`src/rtl/nibbler_fetch_ctrl.sv`:
```
// Fetch/execute sequencer for the Nibbler CPU: steps the program counter,
// latches instruction/operand bytes from ROM and strobes the execute stage.
module nibbler_fetch_ctrl #(
    parameter int PC_W = 12,
    parameter int IW   = 8
) (
    input  logic            CLK,
    input  logic            reset,
    input  logic            run,
    input  logic            step,
    input  logic [IW-1:0]   prog_byte,
    input  logic            flag_c,
    input  logic            flag_z,
    output logic            pc_enable,
    output logic            pc_load,
    output logic [PC_W-1:0] pc_load_addr,
    output logic [IW-1:0]   instr,
    output logic [IW-1:0]   operand,
    output logic            exec_strobe,
    output logic            halted,
    output logic [2:0]      state_o
);

    typedef enum logic [2:0] {
        IDLE   = 3'd0,
        FETCH  = 3'd1,
        FETCH2 = 3'd2,
        EXEC   = 3'd3,
        HALT   = 3'd4
    } state_t;

    state_t          state_q, state_d;
    logic            step_q;
    logic            step_pulse;
    logic            taken;
    logic [3:0]      opcode;
    logic [PC_W-1:0] target;

    // Conditional/unconditional jumps (0xA-0xE) carry a second address byte.
    function automatic logic is_two_byte(input logic [3:0] op);
        return (op >= 4'hA) && (op <= 4'hE);
    endfunction

    function automatic logic jump_taken(input logic [3:0] op, input logic c, input logic z);
        case (op)
            4'hA:    return c;
            4'hB:    return ~c;
            4'hC:    return z;
            4'hD:    return ~z;
            4'hE:    return 1'b1;
            default: return 1'b0;
        endcase
    endfunction

    assign step_pulse = step & ~step_q;
    assign opcode     = instr[7:4];
    assign target     = PC_W'({instr[3:0], operand});
    assign taken      = jump_taken(opcode, flag_c, flag_z);
    assign state_o    = state_q;

    always_ff @(posedge CLK or negedge reset) begin
        if (!reset) begin
            state_q <= IDLE;
            step_q  <= 1'b0;
        end else begin
            state_q <= state_d;
            step_q  <= step;
        end
    end

    always_ff @(posedge CLK or negedge reset) begin
        if (!reset) begin
            instr   <= '0;
            operand <= '0;
        end else begin
            if (state_q == FETCH)
                instr <= prog_byte;
            if (state_q == FETCH2)
                operand <= prog_byte;
        end
    end

    always_comb begin
        state_d      = state_q;
        pc_enable    = 1'b0;
        pc_load      = 1'b0;
        pc_load_addr = '0;
        exec_strobe  = 1'b0;
        halted       = 1'b0;
        case (state_q)
            IDLE: begin
                if (run || step_pulse)
                    state_d = FETCH;
            end
            FETCH: begin
                pc_enable = 1'b1;
                state_d   = is_two_byte(prog_byte[7:4]) ? FETCH2 : EXEC;
            end
            FETCH2: begin
                pc_enable = 1'b1;
                state_d   = EXEC;
            end
            EXEC: begin
                exec_strobe = 1'b1;
                pc_load     = taken;
                if (taken)
                    pc_load_addr = target;
                // Dropping to IDLE without run is what makes step mode one-shot.
                if (opcode == 4'hF)
                    state_d = HALT;
                else if (run)
                    state_d = FETCH;
                else
                    state_d = IDLE;
            end
            HALT: begin
                halted = 1'b1;
            end
            default: state_d = IDLE;
        endcase
    end

endmodule

```
`config.mk`:
```
export PLATFORM = asap7
export DESIGN_NAME = nibbler_fetch_ctrl
export DESIGN_NICKNAME = d
export VERILOG_FILES = /design/src/rtl/nibbler_fetch_ctrl.sv
export SDC_FILE = /design/constraint.sdc
export NUM_CORES = 1
export LEC_CHECK = 0
export ABC_AREA = 1
export BUFFER_PORTS_ARGS = -buffer_cell BUFx2_ASAP7_75t_R
export CORE_ASPECT_RATIO = 0.75
export CORE_MARGIN = 3
export CORE_UTILIZATION = 51
export CORNER = TC
export DETAILED_ROUTE_END_ITERATION = 10
export PLACE_DENSITY = 0.8
export SLEW_MARGIN = 20
export SYNTH_ARGS = -nofsm -noshare
export SYNTH_HDL_FRONTEND = slang
export SYNTH_SLANG_ARGS = --single-unit
```
`constraint.sdc`:
```
# times in ps, capacitances in fF
create_clock -name CLK -period 251 [get_ports CLK]
set_input_delay 12.55 -clock CLK [delete_from_list [all_inputs] [get_ports CLK]]
set_output_delay 12.55 -clock CLK [all_outputs]
set_load 3 [all_outputs]
```
# Yosys cells after proc, flatten, opt, wreduce, memory -nomap -nowiden
# Cells that the tools add are included.
# word_totals
regBits	20
input_bits	14
elab_cells	39
# classes
order_cmp	2
n_eq_ne	11
muxes	12
bitwise	5
n_reduce_logical	5
# ops
operator	n
4-bit == test (second input constant)	6
12-bit two-way mux	2
3-bit one-hot mux with 5 select lines	1
3-bit by 2-bit == test with 1-bit output (second input constant)	2
1-bit two-way mux	6
3-bit two-way mux	2
1-bit one-hot mux with 5 select lines	1
4-bit greater-or-equal comparator (second input constant)	1
4-bit less-or-equal comparator (second input constant)	1
1-bit inverter	4
3-bit by 1-bit == test with 1-bit output (second input constant)	1
3-bit == test (second input constant)	1
3-bit zero test	1
2-bit != test (second input constant)	1
2-bit AND reduction	1
2-bit OR reduction	1
1-bit bitwise AND	1
1-bit logical AND	1
1-bit logical OR	1

# Logic depth before layout (Yosys ltp)
# Gate-level depths: netlist (run 1).
# logic_depth
depth_word	5
depth_mapped	6
depth_no_buf	5

# Least setup slack after synthesis (run 1)
# Ideal clock, no wire load.
# synth_timing
kind	reg2out
from	register state_q[1] (netlist: state_o[1])
to	output pc_load_addr[0]
arrival_ps	208.5
path_slack_ps	29.9
stages_incl_launch_ff	7
cell_sequence	DFFASRHQNx1 -> INVx6 -> NAND3x2 -> NOR2x2 -> NAND2x2 -> BUFx12f -> NOR3x2
# synth_via
elab_chain_len	2
# synth_lines
element	line_no	rtl
start, declared	32	state_t state_q, state_d;
start signal, assigned	66	state_q <= state_d;
3-bit by 2-bit == test with 1-bit output	90	case (state_q)
12-bit two-way mux	90	
end, declared	16	output logic [PC_W-1:0] pc_load_addr,
# No other way between the ends.

# Worst setup path in the final report (run 1)
# layout_timing
from	register instr[5]
to	output pc_load_addr[4]
# layout_via
elab_chain_len	4
word_cells_on_any_way	8
cone_classes	5 x eq/ne; 3 x mux
# layout_lines
element	line_no	rtl
start, declared	17	output logic [IW-1:0] instr,
start signal, assigned	77	instr <= prog_byte;
4-bit == test	45	case (op)
1-bit one-hot mux with 5 select lines *	45	
12-bit two-way mux *	106	if (taken)
12-bit two-way mux *	90	
# Every way passes the cells marked *; elsewhere a longest branch is shown, timed or not.

==> results of run 1 <==
sequential cells by signal (all words and copies together) (netlist names):
name,cells
instr,8
operand,8
state_o,3
step_q,1
critical path, stage by stage (launching register included):
cell and delay [ps]:
DFFASRHQNx1 84, BUFx3 28, NOR2x1 11, OAI21x1 23, BUFx10 34, NOR3x2 20
BUFx6f 22
logic make-up after synthesis:
logic type	share of synthesized area, %
and+or+nand+nor	33.92
AOI/OAI and AO/OA	15.06
other	0.2281
buffers and inverters	11.25
DFF	39.54
cells in the final DEF, fill, tap and decap left out:
master	count
BUFx2	59
AO21x1	21
DFFASRHQNx1	20
TIEHIx1	20
INVx1	19
NOR2x1	16
BUFx3	14
BUFx6f	13
NOR3x2	11
AND3x1	7
OAI21x1	5
AOI21x1	4
NAND2x1	3
INVx4	2
NOR2x2	2
NOR3x1	2
INVx2	1
INVx6	1
INVx3	1
NAND3x2	1
NAND2x2	1
AND2x4	1
AND2x2	1
BUFx8	1
BUFx12f	1
BUFx10	1
metal layers:
layer	wire length, um	global-route usage, %	share of wire [%]	vias up
M7	0	0	0	-
M6	0	0	0	0
M5	43	1.904	8.3	0
M4	84	3.164	16	31
M3	239	8.044	46	112
M2	148	7.550	29	835
M1	-	-	-	569
power by group through the flow:
| stage | registers [mW] | clock network [mW] | logic [mW] |
|---|---|---|---|
| 2_1_floorplan | 0.216 | 0 | 0.327 |
| 3_3_place_gp | 0.220 | 0 | 0.403 |
| 3_5_place_dp | 0.222 | 0 | 0.408 |
| 4_1_cts | 0.218 | 0.0552 | 0.470 |
| 5_1_grt | 0.221 | 0.0580 | 0.483 |
| 6_report | 0.218 | 0.0553 | 0.461 |
synth_stat cells (all sizes together):
| cell type | instances |
|---|---|
| INV | 24 |
| NAND3 | 1 |
| AO21 | 21 |
| BUF | 5 |
| TIEHI | 1 |
| NAND2 | 4 |
| AND2 | 2 |
| AND3 | 7 |
| NOR2 | 18 |
| DFFASRHQN | 20 |
| OAI21 | 5 |
| AOI21 | 4 |
| NOR3 | 13 |
cell type report:
cell class                 count  area share, %
tap                           36          3.687
tie                           20          3.072
timing repair buffer          85          26.93
inverter                      24          4.403
clock buffer                   4          1.382
multi-input combinational     75          33.90
sequential                    20          26.63
per-stage QoR:
step | area [um2] | total power, mW | hold WS [ps] | cells | utilization [%]
finish | 28.47 | 0.7335 | -0.3943 | 264 | 83.46
global route | 28.47 | 0.7613 | 2.300 | 264 | 83.46
CTS | 28.39 | 0.7424 | 0.06210 | 262 | 83.21
detailed placement | 24.44 | 0.6304 | 20.11 | 230 | 71.62
global placement | 24.44 | 0.6229 | 19.91 | 230 | 71.62
floorplan | 20.00 | 0.5432 | -8.613 | 144 | -
how the worst min path moves through the flow:
stage / startpoint / endpoint
3_3_place_gp: step / step_q$_DFF_PN0_
2_1_floorplan: reset / instr[0]$_DFFE_PN0P_
5_1_grt: reset / operand[6]$_DFFE_PN0P_
3_5_place_dp: step / step_q$_DFF_PN0_
4_1_cts: prog_byte[5] / instr[5]$_DFFE_PN0P_
6_report: reset / operand[6]$_DFFE_PN0P_
what timing repair did:
item | in CTS | in global routing
resized for setup | 33 | 0
pin swaps | 3 | 1
setup endpoints to repair | 14 | 15
gates cloned | 1 | 0
setup buffers | 7 | 1
endpoints found under the hold margin | 35 | 2
hold buffers | 20 | 2
==> results by group, run 1 <==
Timing
  – Min Tclk post-route: 289.1 ps
  – Max_slew headroom: 71.23%
  – Setup ws final: -38.06 ps
  – RSZ-0062 raised after global routing: true
  – Final Setup Violations: 13
  – Least-Margin Pin Slew: 92.06 ps
  – Final Cycle Share: 115.2%
  – WHS: -0.3943 ps
  – Worst Skew: 3.455 ps
  – Setup Total Neg Slack: -440.6 ps
  – F_max: 3.459 GHz
  – Slew Limit Fails: 0
  – Final Hold Fails: 2

Die
  – Die Ht: 11.31 um
  – I/O Pins: 49
  – Row count: 18
  – Die ar.: 147.9 um2
  – Initial Util: 56.20%
  – Core area: 34.12 um2
  – Die Wd: 13.08 um

CTS
  – CTS Root Cell: BUFx2
  – Clock transition at path regs: 35 ps
  – Clock Path Buffers: 2
  – Total CTS buffers: 3
  – Clk Latency, worst-skew pair: 47 ps
  – H-tree depth: 1
  – CTS tree: built
  – Count of clock tree sinks: 20

Status
  – Failing checks: hold timing, setup timing
  – Status: finished with violations

Yosys
  – Yosys warns: 1
  – Yosys reg bits: 20
  – Syn Std Cell Area: 19.17 um2
  – Syn avg cell area: 0.1534 um2
  – Area leader, netlist: DFFASRHQNx1
  – Post-Synthesis Cells: 125
  – Area contributors post-synth: DFFASRHQNx1 (40%), NOR3x2 (14%), AO21x1 (9.6%)
  – Count of cell types in the netlist: 23
  – Post-synth top area share: 39.54%
  – Register area share after synthesis: 39.54%

Critical path
  – CP arrival: 277 ps
  – Reg2reg end: state_o[0]$_DFFE_PN0P_
  – CP Max Fanout: 7
  – Setup crit end kind: primary output
  – CP startpoint kind: flip-flop
  – WP data required: 238 ps
  – Flop-to-flop setup slack: 16 ps
  – End of the critical path: pc_load_addr[4]
  – R2r startpoint: state_o[1]$_DFFE_PN0P_
  – Crit path kind: reg -> out
  – Crit path from: instr[5]$_DFFE_PN0P_
  – Reg2reg path depth: 5

Pwr
  – Worst vdd ir: 8.508 mV
  – Leak: 22.81 nW
  – Net switching power: 0.3639 mW
  – Internal power: 0.3695 mW
  – Register share of total power: 29.7%
  – Sw frac: 49.62%
  – PD cells: 25,760 nW/um2
  – Combinational power share: 62.8%
  – Clk pwr share: 7.5%

Routing
  – Via count: 1,547
  – DRT iter0 DRCs: 17
  – Routed Wire Length: 515 um
  – 1st-pass router iterations: 2
  – DRC: 0
  – Routed WL per cell: 1.951 um
  – Final ANT Viol Nets: 0
  – Vias per cell: 5.860

Hold path
  – Worst hold path type: in -> async

Layout
  – Fillers: 133
  – Nets: 243
  – Area of the multi-input gates: 9.652 um2
  – Share of post-route cells with drive strength above 1: 48.68%
  – Ant. Diodes: 0
  – Area growth syn-to-layout: 48.51%
  – Register area: 7.582 um2

Place
  – PortBufs: 48
  – DP Worst Slack: 4.337 ps
  – GP Congestion: 0.5182
  – DP Wirelength: 409.4 um

Global route
  – Vias in the first global route: 1,468
  – Total track usage: 4.193%
  – Largest net degree at the start of global routing: 21
  – First-pass GRT wire length: 770 um
  – Residual overflow from global routing: 0

Job
  – Max_cap viols: 0
No activity file was read; power rests on OpenSTA's default activity.
==> run 2, diff against run 1 <==
CORE_UTILIZATION = 29   (was 51)
PLACE_DENSITY = 0.59   (was 0.8)
SKIP_LAST_GASP = 1   (was not set)
==> run 2 against run 1 <==
  * The flow finishes with violations (setup timing)
  * Clock-buffer cell count down 1
  * Clock power down 15%
  * Sequential power about the same
  * Core utilization down 37 points
  * First-iteration DRC count unchanged
  * Final area up 3.4%
  * Maximum frequency up 1.5%
  * Routed wire length up 0.58%
  * Via count down 6.1%
  * Worst hold slack better by 6.8 ps
  * Cell count up 6.4%
  * Worst setup slack better by 4.3 ps
  * Largest cell class unchanged
==> results by group, run 2 (synthesis results as in run 1) <==
Global route
  – First-pass GRT wire length: 792 um (+2.9%)
  – Largest net degree at the start of global routing: 21 (unchanged)
  – Residual overflow from global routing: 0 (unchanged)
  – Total track usage: 3.203% (-0.99 points)
  – Vias in the first global route: 1,403 (-4.4%)

Timing
  – Min Tclk post-route: 284.8 ps (-4.253 ps)
  – Final Setup Violations: 13 (unchanged)
  – Setup ws final: -33.81 ps (+4.253 ps)
  – F_max: 3.511 GHz (+1.5%)
  – Final Hold Fails: 0 (-2)
  – Least-Margin Pin Slew: 91.64 ps (-0.4240 ps)
  – WHS: 6.422 ps (+6.816 ps)
  – Worst Skew: 4.521 ps (+1.066 ps)
  – Max_slew headroom: 71.36% (+0.13 points)
  – Slew Limit Fails: 0 (unchanged)
  – Setup Total Neg Slack: -409.8 ps (+30.80 ps)
  – Final Cycle Share: 113.5% (-1.7 points)
  – RSZ-0062 raised after global routing: true

Layout
  – Nets: 246 (+1.2%)
  – Share of post-route cells with drive strength above 1: 50.65% (+2.0 points)
  – Ant. Diodes: 0 (unchanged)
  – Area growth syn-to-layout: 53.53%
  – Post-Layout Cell Count: 281 (+6.4%)
  – Most common cell after layout, fill and taps aside: BUFx2
  – Post-route cell area: 29.44 um2 (+3.4%)
  – Fillers: 323 (+140%)
  – Most frequent cells in the layout: BUFx2 (60), AO21x1 (21), DFFASRHQNx1 (20), TIEHIx1 (20), INVx1 (19)
  – Fin util: 46.68% (-37 points)

Place
  – PortBufs: 48 (unchanged)
  – DP Wirelength: 421.4 um (+2.9%)
  – DP Worst Slack: 13.48 ps (+9.139 ps)
  – GP Congestion: 0.5464 (+5.4%)
  – Placed Instances: 247 (+7.4%)
  – Post-DP Area: 25.11 um2 (+2.7%)

Critical path
  – Flop-to-flop setup slack: 18 ps (+2 ps)
  – R2r startpoint: state_o[1]$_DFFE_PN0P_
  – Setup crit end kind: primary output
  – Reg2reg end: instr[2]$_DFFE_PN0P_
  – CP Cell Sequence: INVx3 > OAI21x1 > OAI21x1 > NAND2x2 > BUFx6f > NOR3x2 > BUFx6f
  – Slowest cell on crit path: DFFASRHQNx1
  – CP Max Fanout: 5 (-2)
  – CP arrival: 272 ps (-4 ps)
  – Crit-path max cell delay: 78 ps (-6 ps)
  – CP startpoint kind: flip-flop
  – Reg2reg path depth: 6 (+1)
  – Crit path kind: reg -> out
  – WP data required: 238 ps (about the same)

Routing
  – Via count: 1,452 (-6.1%)
  – M4 WL post-DR: 67 um (-20%)
  – Vias per cell: 5.167 (-12%)
  – DRT iter0 DRCs: 17 (unchanged)
  – Routed Wire Length: 518 um (+0.58%)
  – DRC: 0 (unchanged)
  – DR WL M3: 225 um (-5.9%)
  – 1st-pass router iterations: 2 (unchanged)
  – Top Layer Used: M5
  – Final ANT Viol Nets: 0 (unchanged)
  – WL M2: 186 um (+26%)
  – Routed WL per cell: 1.843 um (-5.5%)

Pwr
  – PD cells: 25,060 nW/um2 (-2.7%)
  – Worst vdd ir: 5.599 mV (-34%)
  – Leak: 23.26 nW (+2.0%)
  – Power Total: 0.7376 mW (+0.56%)

CTS
  – H-tree depth: 1 (unchanged)
  – CTS tree: built
  – Clock transition at path regs: 41 ps (+6 ps)
  – Count of clock tree sinks: 20 (unchanged)
  – Total CTS buffers: 3 (unchanged)
  – Clk Latency, worst-skew pair: 49 ps (about the same)
  – Clock Path Buffers: 2 (unchanged)
  – CTS Root Cell: BUFx2

Hold path
  – Worst hold path type: in -> reg
  – WHS Endpoint: operand[0]$_DFFE_PN0P_
  – Hold wc startpoint: prog_byte[0]
  – Worst Hold Depth: 4

Die
  – Row count: 25 (+7)
  – Die Wd: 15.39 um (+18%)
  – Initial Util: 30.40% (-26 points)
  – Die Ht: 13.04 um (+15%)
  – Die ar.: 200.7 um2 (+36%)
  – Core area: 63.06 um2 (+85%)
  – I/O Pins: 49 (unchanged)

Status
  – Failing checks: setup timing
  – Status: finished with violations

Job
  – Max_cap viols: 0 (unchanged)
run 2: cell count changes in the layout (fill, tap and decap cells not counted):
cell and delta:
BUFx8 -1, NOR3x1 -2, AND3x1 -1, BUFx4f +1, AND3x4 +1, NOR3x2 +2
BUFx2 +1, BUFx10 -1, INVx3 +1, BUFx6f +2
run 2: critical path, delay by kind of cell, from the launching register on:
family	cells	cell delay, ps
AND/OR/NAND/NOR	2	36
AO/OA/AOI/OAI	2	35
buffers and inverters	3	72
flip-flops	1	78
run 2: worst max path at each step:
stage	end	from	slack, ps	cells after the start
floorplan	pc_load_addr[0]	state_o[1]$_DFFE_PN0P_	30	6
global placement	pc_load_addr[11]	instr[5]$_DFFE_PN0P_	17	7
detailed placement	pc_load_addr[10]	instr[5]$_DFFE_PN0P_	13	6
CTS	pc_load_addr[10]	instr[4]$_DFFE_PN0P_	-36	7
global route	pc_load_addr[9]	instr[5]$_DFFE_PN0P_	-49	7
finish	pc_load_addr[10]	instr[4]$_DFFE_PN0P_	-34	7
run 2: final cells by class:
cell class              instances  area, um2  area share [%]
multi-input cells              75      10.03           34.08
repair buffers                 88      7.946           26.99
flip-flops and latches         20      7.582           25.76
well taps                      50      1.458           4.953
inverters                      24      1.254           4.260
tie cells                      20     0.8748           2.972
clock buffers                   3     0.2187          0.7429
clock inverters                 1    0.07290          0.2476
run 2: layer usage:
layer  global-route usage [%]  vias up
M1                          -      573
M2                      6.527      774
M3                      5.766       74
M4                      2.145       31
M5                      1.279        0
M6                          0        0
M7                          0        -
run 2: power by group:
group          internal, mW  switching [mW]  leakage (nW)
Clock                0.0141          0.0330         0.281
Sequential            0.152          0.0633          3.41
Combinational         0.199           0.277          19.6
run 2: what timing repair did:
item                                    CTS  global route
hold buffers                             23             0
endpoints found under the setup margin   14            14
hold endpoints to repair                 37             0
pin swaps                                 2             0
setup buffers                             6             1
gates resized for setup                  27             8
==> run 3, diff against run 2 <==
RECOVER_POWER = 25   (was not set)
SKIP_CTS_REPAIR_TIMING = 1   (was not set)
==> run 3 against run 2 <==
  * The run ends with hold timing, setup timing unresolved
  * Clock power decreased by 1%
  * Non-clock buffer count decreased by 2
  * Cell count decreased by 0.71%
  * Worst hold slack got worse by 7.4 ps
==> results by group, run 3 (synthesis results as in run 1) <==
Status
  – Status: finished with violations
  – Failing checks: hold timing, setup timing

CTS
  – Total CTS buffers: 3 (unchanged)
  – H-tree depth: 1 (unchanged)
  – CTS Root Cell: BUFx2
  – Clock transition at path regs: 37 ps (-4 ps)
  – Clock Path Buffers: 2 (unchanged)
  – Count of clock tree sinks: 20 (unchanged)
  – Clk Latency, worst-skew pair: 48 ps (about the same)
  – CTS tree: built

Layout
  – Most common cell after layout, fill and taps aside: BUFx2
  – Post-Layout Cell Count: 279 (-0.71%)
  – Most frequent cells in the layout: BUFx2 (60), AO21x1 (21), DFFASRHQNx1 (20), TIEHIx1 (20), INVx1 (19)
  – Post-route cell area: 28.99 um2 (-1.5%)
  – Fin util: 45.97% (-0.72 points)
  – Nets: 244 (-0.81%)
  – Area growth syn-to-layout: 51.18%
  – Ant. Diodes: 0 (unchanged)
  – Share of post-route cells with drive strength above 1: 50.22% (-0.43 points)

Pwr
  – Leak: 22.48 nW (-3.4%)
  – Net switching power: 0.3710 mW (-0.52%)
  – Register share of total power: 29.9% (+0.8 points)
  – Combinational power share: 63.7% (-0.8 points)
  – Sw frac: 51.21% (+0.64 points)
  – Internal power: 0.3535 mW (-3.0%)
  – Worst vdd ir: 5.541 mV (-1.0%)
  – PD cells: 25,000 nW/um2 (-0.23%)
  – Clk pwr share: 6.4% (about the same)

Place
  – Placed Instances: 247 (unchanged)
  – Post-DP Area: 25.11 um2 (unchanged)
  – DP Worst Slack: 13.48 ps (unchanged)
  – PortBufs: 48 (unchanged)
  – GP Congestion: 0.5464 (unchanged)
  – DP Wirelength: 421.4 um (unchanged)

Global route
  – Residual overflow from global routing: 0 (unchanged)
  – Largest net degree at the start of global routing: 21 (unchanged)
  – First-pass GRT wire length: 741 um (-6.4%)
  – Total track usage: 3.024% (-0.18 points)
  – Vias in the first global route: 1,262 (-10%)

Timing
  – Slew Limit Fails: 0 (unchanged)
  – F_max: 3.474 GHz (-1.0%)
  – Final Hold Fails: 3 (+3)
  – WHS: -0.9959 ps (-7.418 ps)
  – Least-Margin Pin Slew: 95.12 ps (+3.489 ps)
  – Setup ws final: -36.82 ps (-3.007 ps)
  – Max_slew headroom: 70.27% (-1.1 points)
  – Final Setup Violations: 13 (unchanged)
  – Min Tclk post-route: 287.8 ps (+3.007 ps)
  – Final Cycle Share: 114.7% (+1.2 points)
  – Worst Skew: 4.246 ps (-0.2752 ps)
  – RSZ-0062 raised after global routing: true

Routing
  – Vias per cell: 5.204 (+0.72%)
  – Final ANT Viol Nets: 0 (unchanged)
  – DRT iter0 DRCs: 38 (+21)
  – DRC: 0 (unchanged)
  – Routed Wire Length: 519 um (+0.19%)
  – 1st-pass router iterations: 3 (+1)
  – Routed WL per cell: 1.860 um (+0.91%)
  – Via count: 1,452 (unchanged)

Critical path
  – Crit path kind: reg -> out
  – Crit-path max cell delay: 87 ps (+8 ps)
  – CP arrival: 275 ps (+3 ps)
  – Slowest cell on crit path: DFFASRHQNx1
  – Buf+Inv Stages, Crit Path: 3 (unchanged)
  – WP data required: 238 ps (about the same)
  – Setup crit end kind: primary output
  – Cell repeated most along the worst path: OAI21x1
  – CP startpoint kind: flip-flop
  – Crit-path leading delay family: flip-flops
  – CP Max Fanout: 5 (unchanged)
  – CP Cell Sequence: INVx4 > OAI21x1 > OAI21x1 > BUFx4f > NOR3x2 > BUFx3

Hold path
  – Worst hold path type: in -> async

Die
  – Core area: 63.06 um2 (unchanged)
  – Die Ht: 13.04 um (unchanged)
  – Die ar.: 200.7 um2 (unchanged)
  – Initial Util: 30.40% (unchanged)
  – I/O Pins: 49 (unchanged)
  – Die Wd: 15.39 um (unchanged)
  – Row count: 25 (unchanged)

Job
  – Max_cap viols: 0 (unchanged)
## run 3: cell types whose count changed in the layout (fill, tap and decap cells not counted), sizes merged
cell / delta
BUF: -2
## run 3: metal layers
layer / wire length [um] / track usage [%]
M3: 219 / 4.990
M2: 190 / 6.165
M7: 0 / 0
M6: 0 / 0
M5: 46 / 1.705
M4: 63 / 2.125
## run 3: power by group through the flow
| stage | clock network, mW | logic, mW | registers, mW |
|---|---|---|---|
| 5_1_grt | 0.0499 | 0.487 | 0.220 |
| 6_report | 0.0465 | 0.461 | 0.217 |
| 2_1_floorplan | 0 | 0.327 | 0.216 |
| 3_5_place_dp | 0 | 0.422 | 0.219 |
| 3_3_place_gp | 0 | 0.421 | 0.218 |
| 4_1_cts | 0.0478 | 0.423 | 0.215 |
## run 3: tightest hold or removal path: stages
cell and delay (ps):
BUFx2 13, BUFx2 16, BUFx2 45
## run 3: stage by stage
| stage | setup TNS (ps) | total power [mW] |
|---|---|---|
| 2_1_floorplan | 0 | 0.5432 |
| 3_3_place_gp | 0 | 0.6393 |
| 3_5_place_dp | 0 | 0.6408 |
| 4_1_cts | -572.5 | 0.6861 |
| 5_1_grt | -594.5 | 0.7571 |
| 6_report | -431.8 | 0.7246 |
## run 3: final timing paths
check	cells after the start	start	endpoint	slack, ps
worst min register to register	3	step_q$_DFF_PN0_	state_o[0]$_DFFE_PN0P_	80
worst max register to register	5	state_o[0]$_DFFE_PN0P_	operand[7]$_DFFE_PN0P_	23
worst min-delay path	3	reset	instr[7]$_DFFE_PN0P_	-1
worst max-delay path	6	instr[5]$_DFFE_PN0P_	pc_load_addr[9]	-37
min in group CLK	4	prog_byte[0]	operand[0]$_DFFE_PN0P_	7
max in group asynchronous	3	reset	instr[0]$_DFFE_PN0P_	223
## run 3: cell type report
type / count / area (um2)
Fill cell: 331 / 34.07
Multi-Input combinational cell: 75 / 9.929
Timing Repair Buffer: 86 / 7.596
Sequential cell: 20 / 7.582
Tap cell: 50 / 1.458
Inverter: 24 / 1.254
Tie cell: 20 / 0.8748
Clock buffer: 3 / 0.2187
Clock inverter: 1 / 0.07290
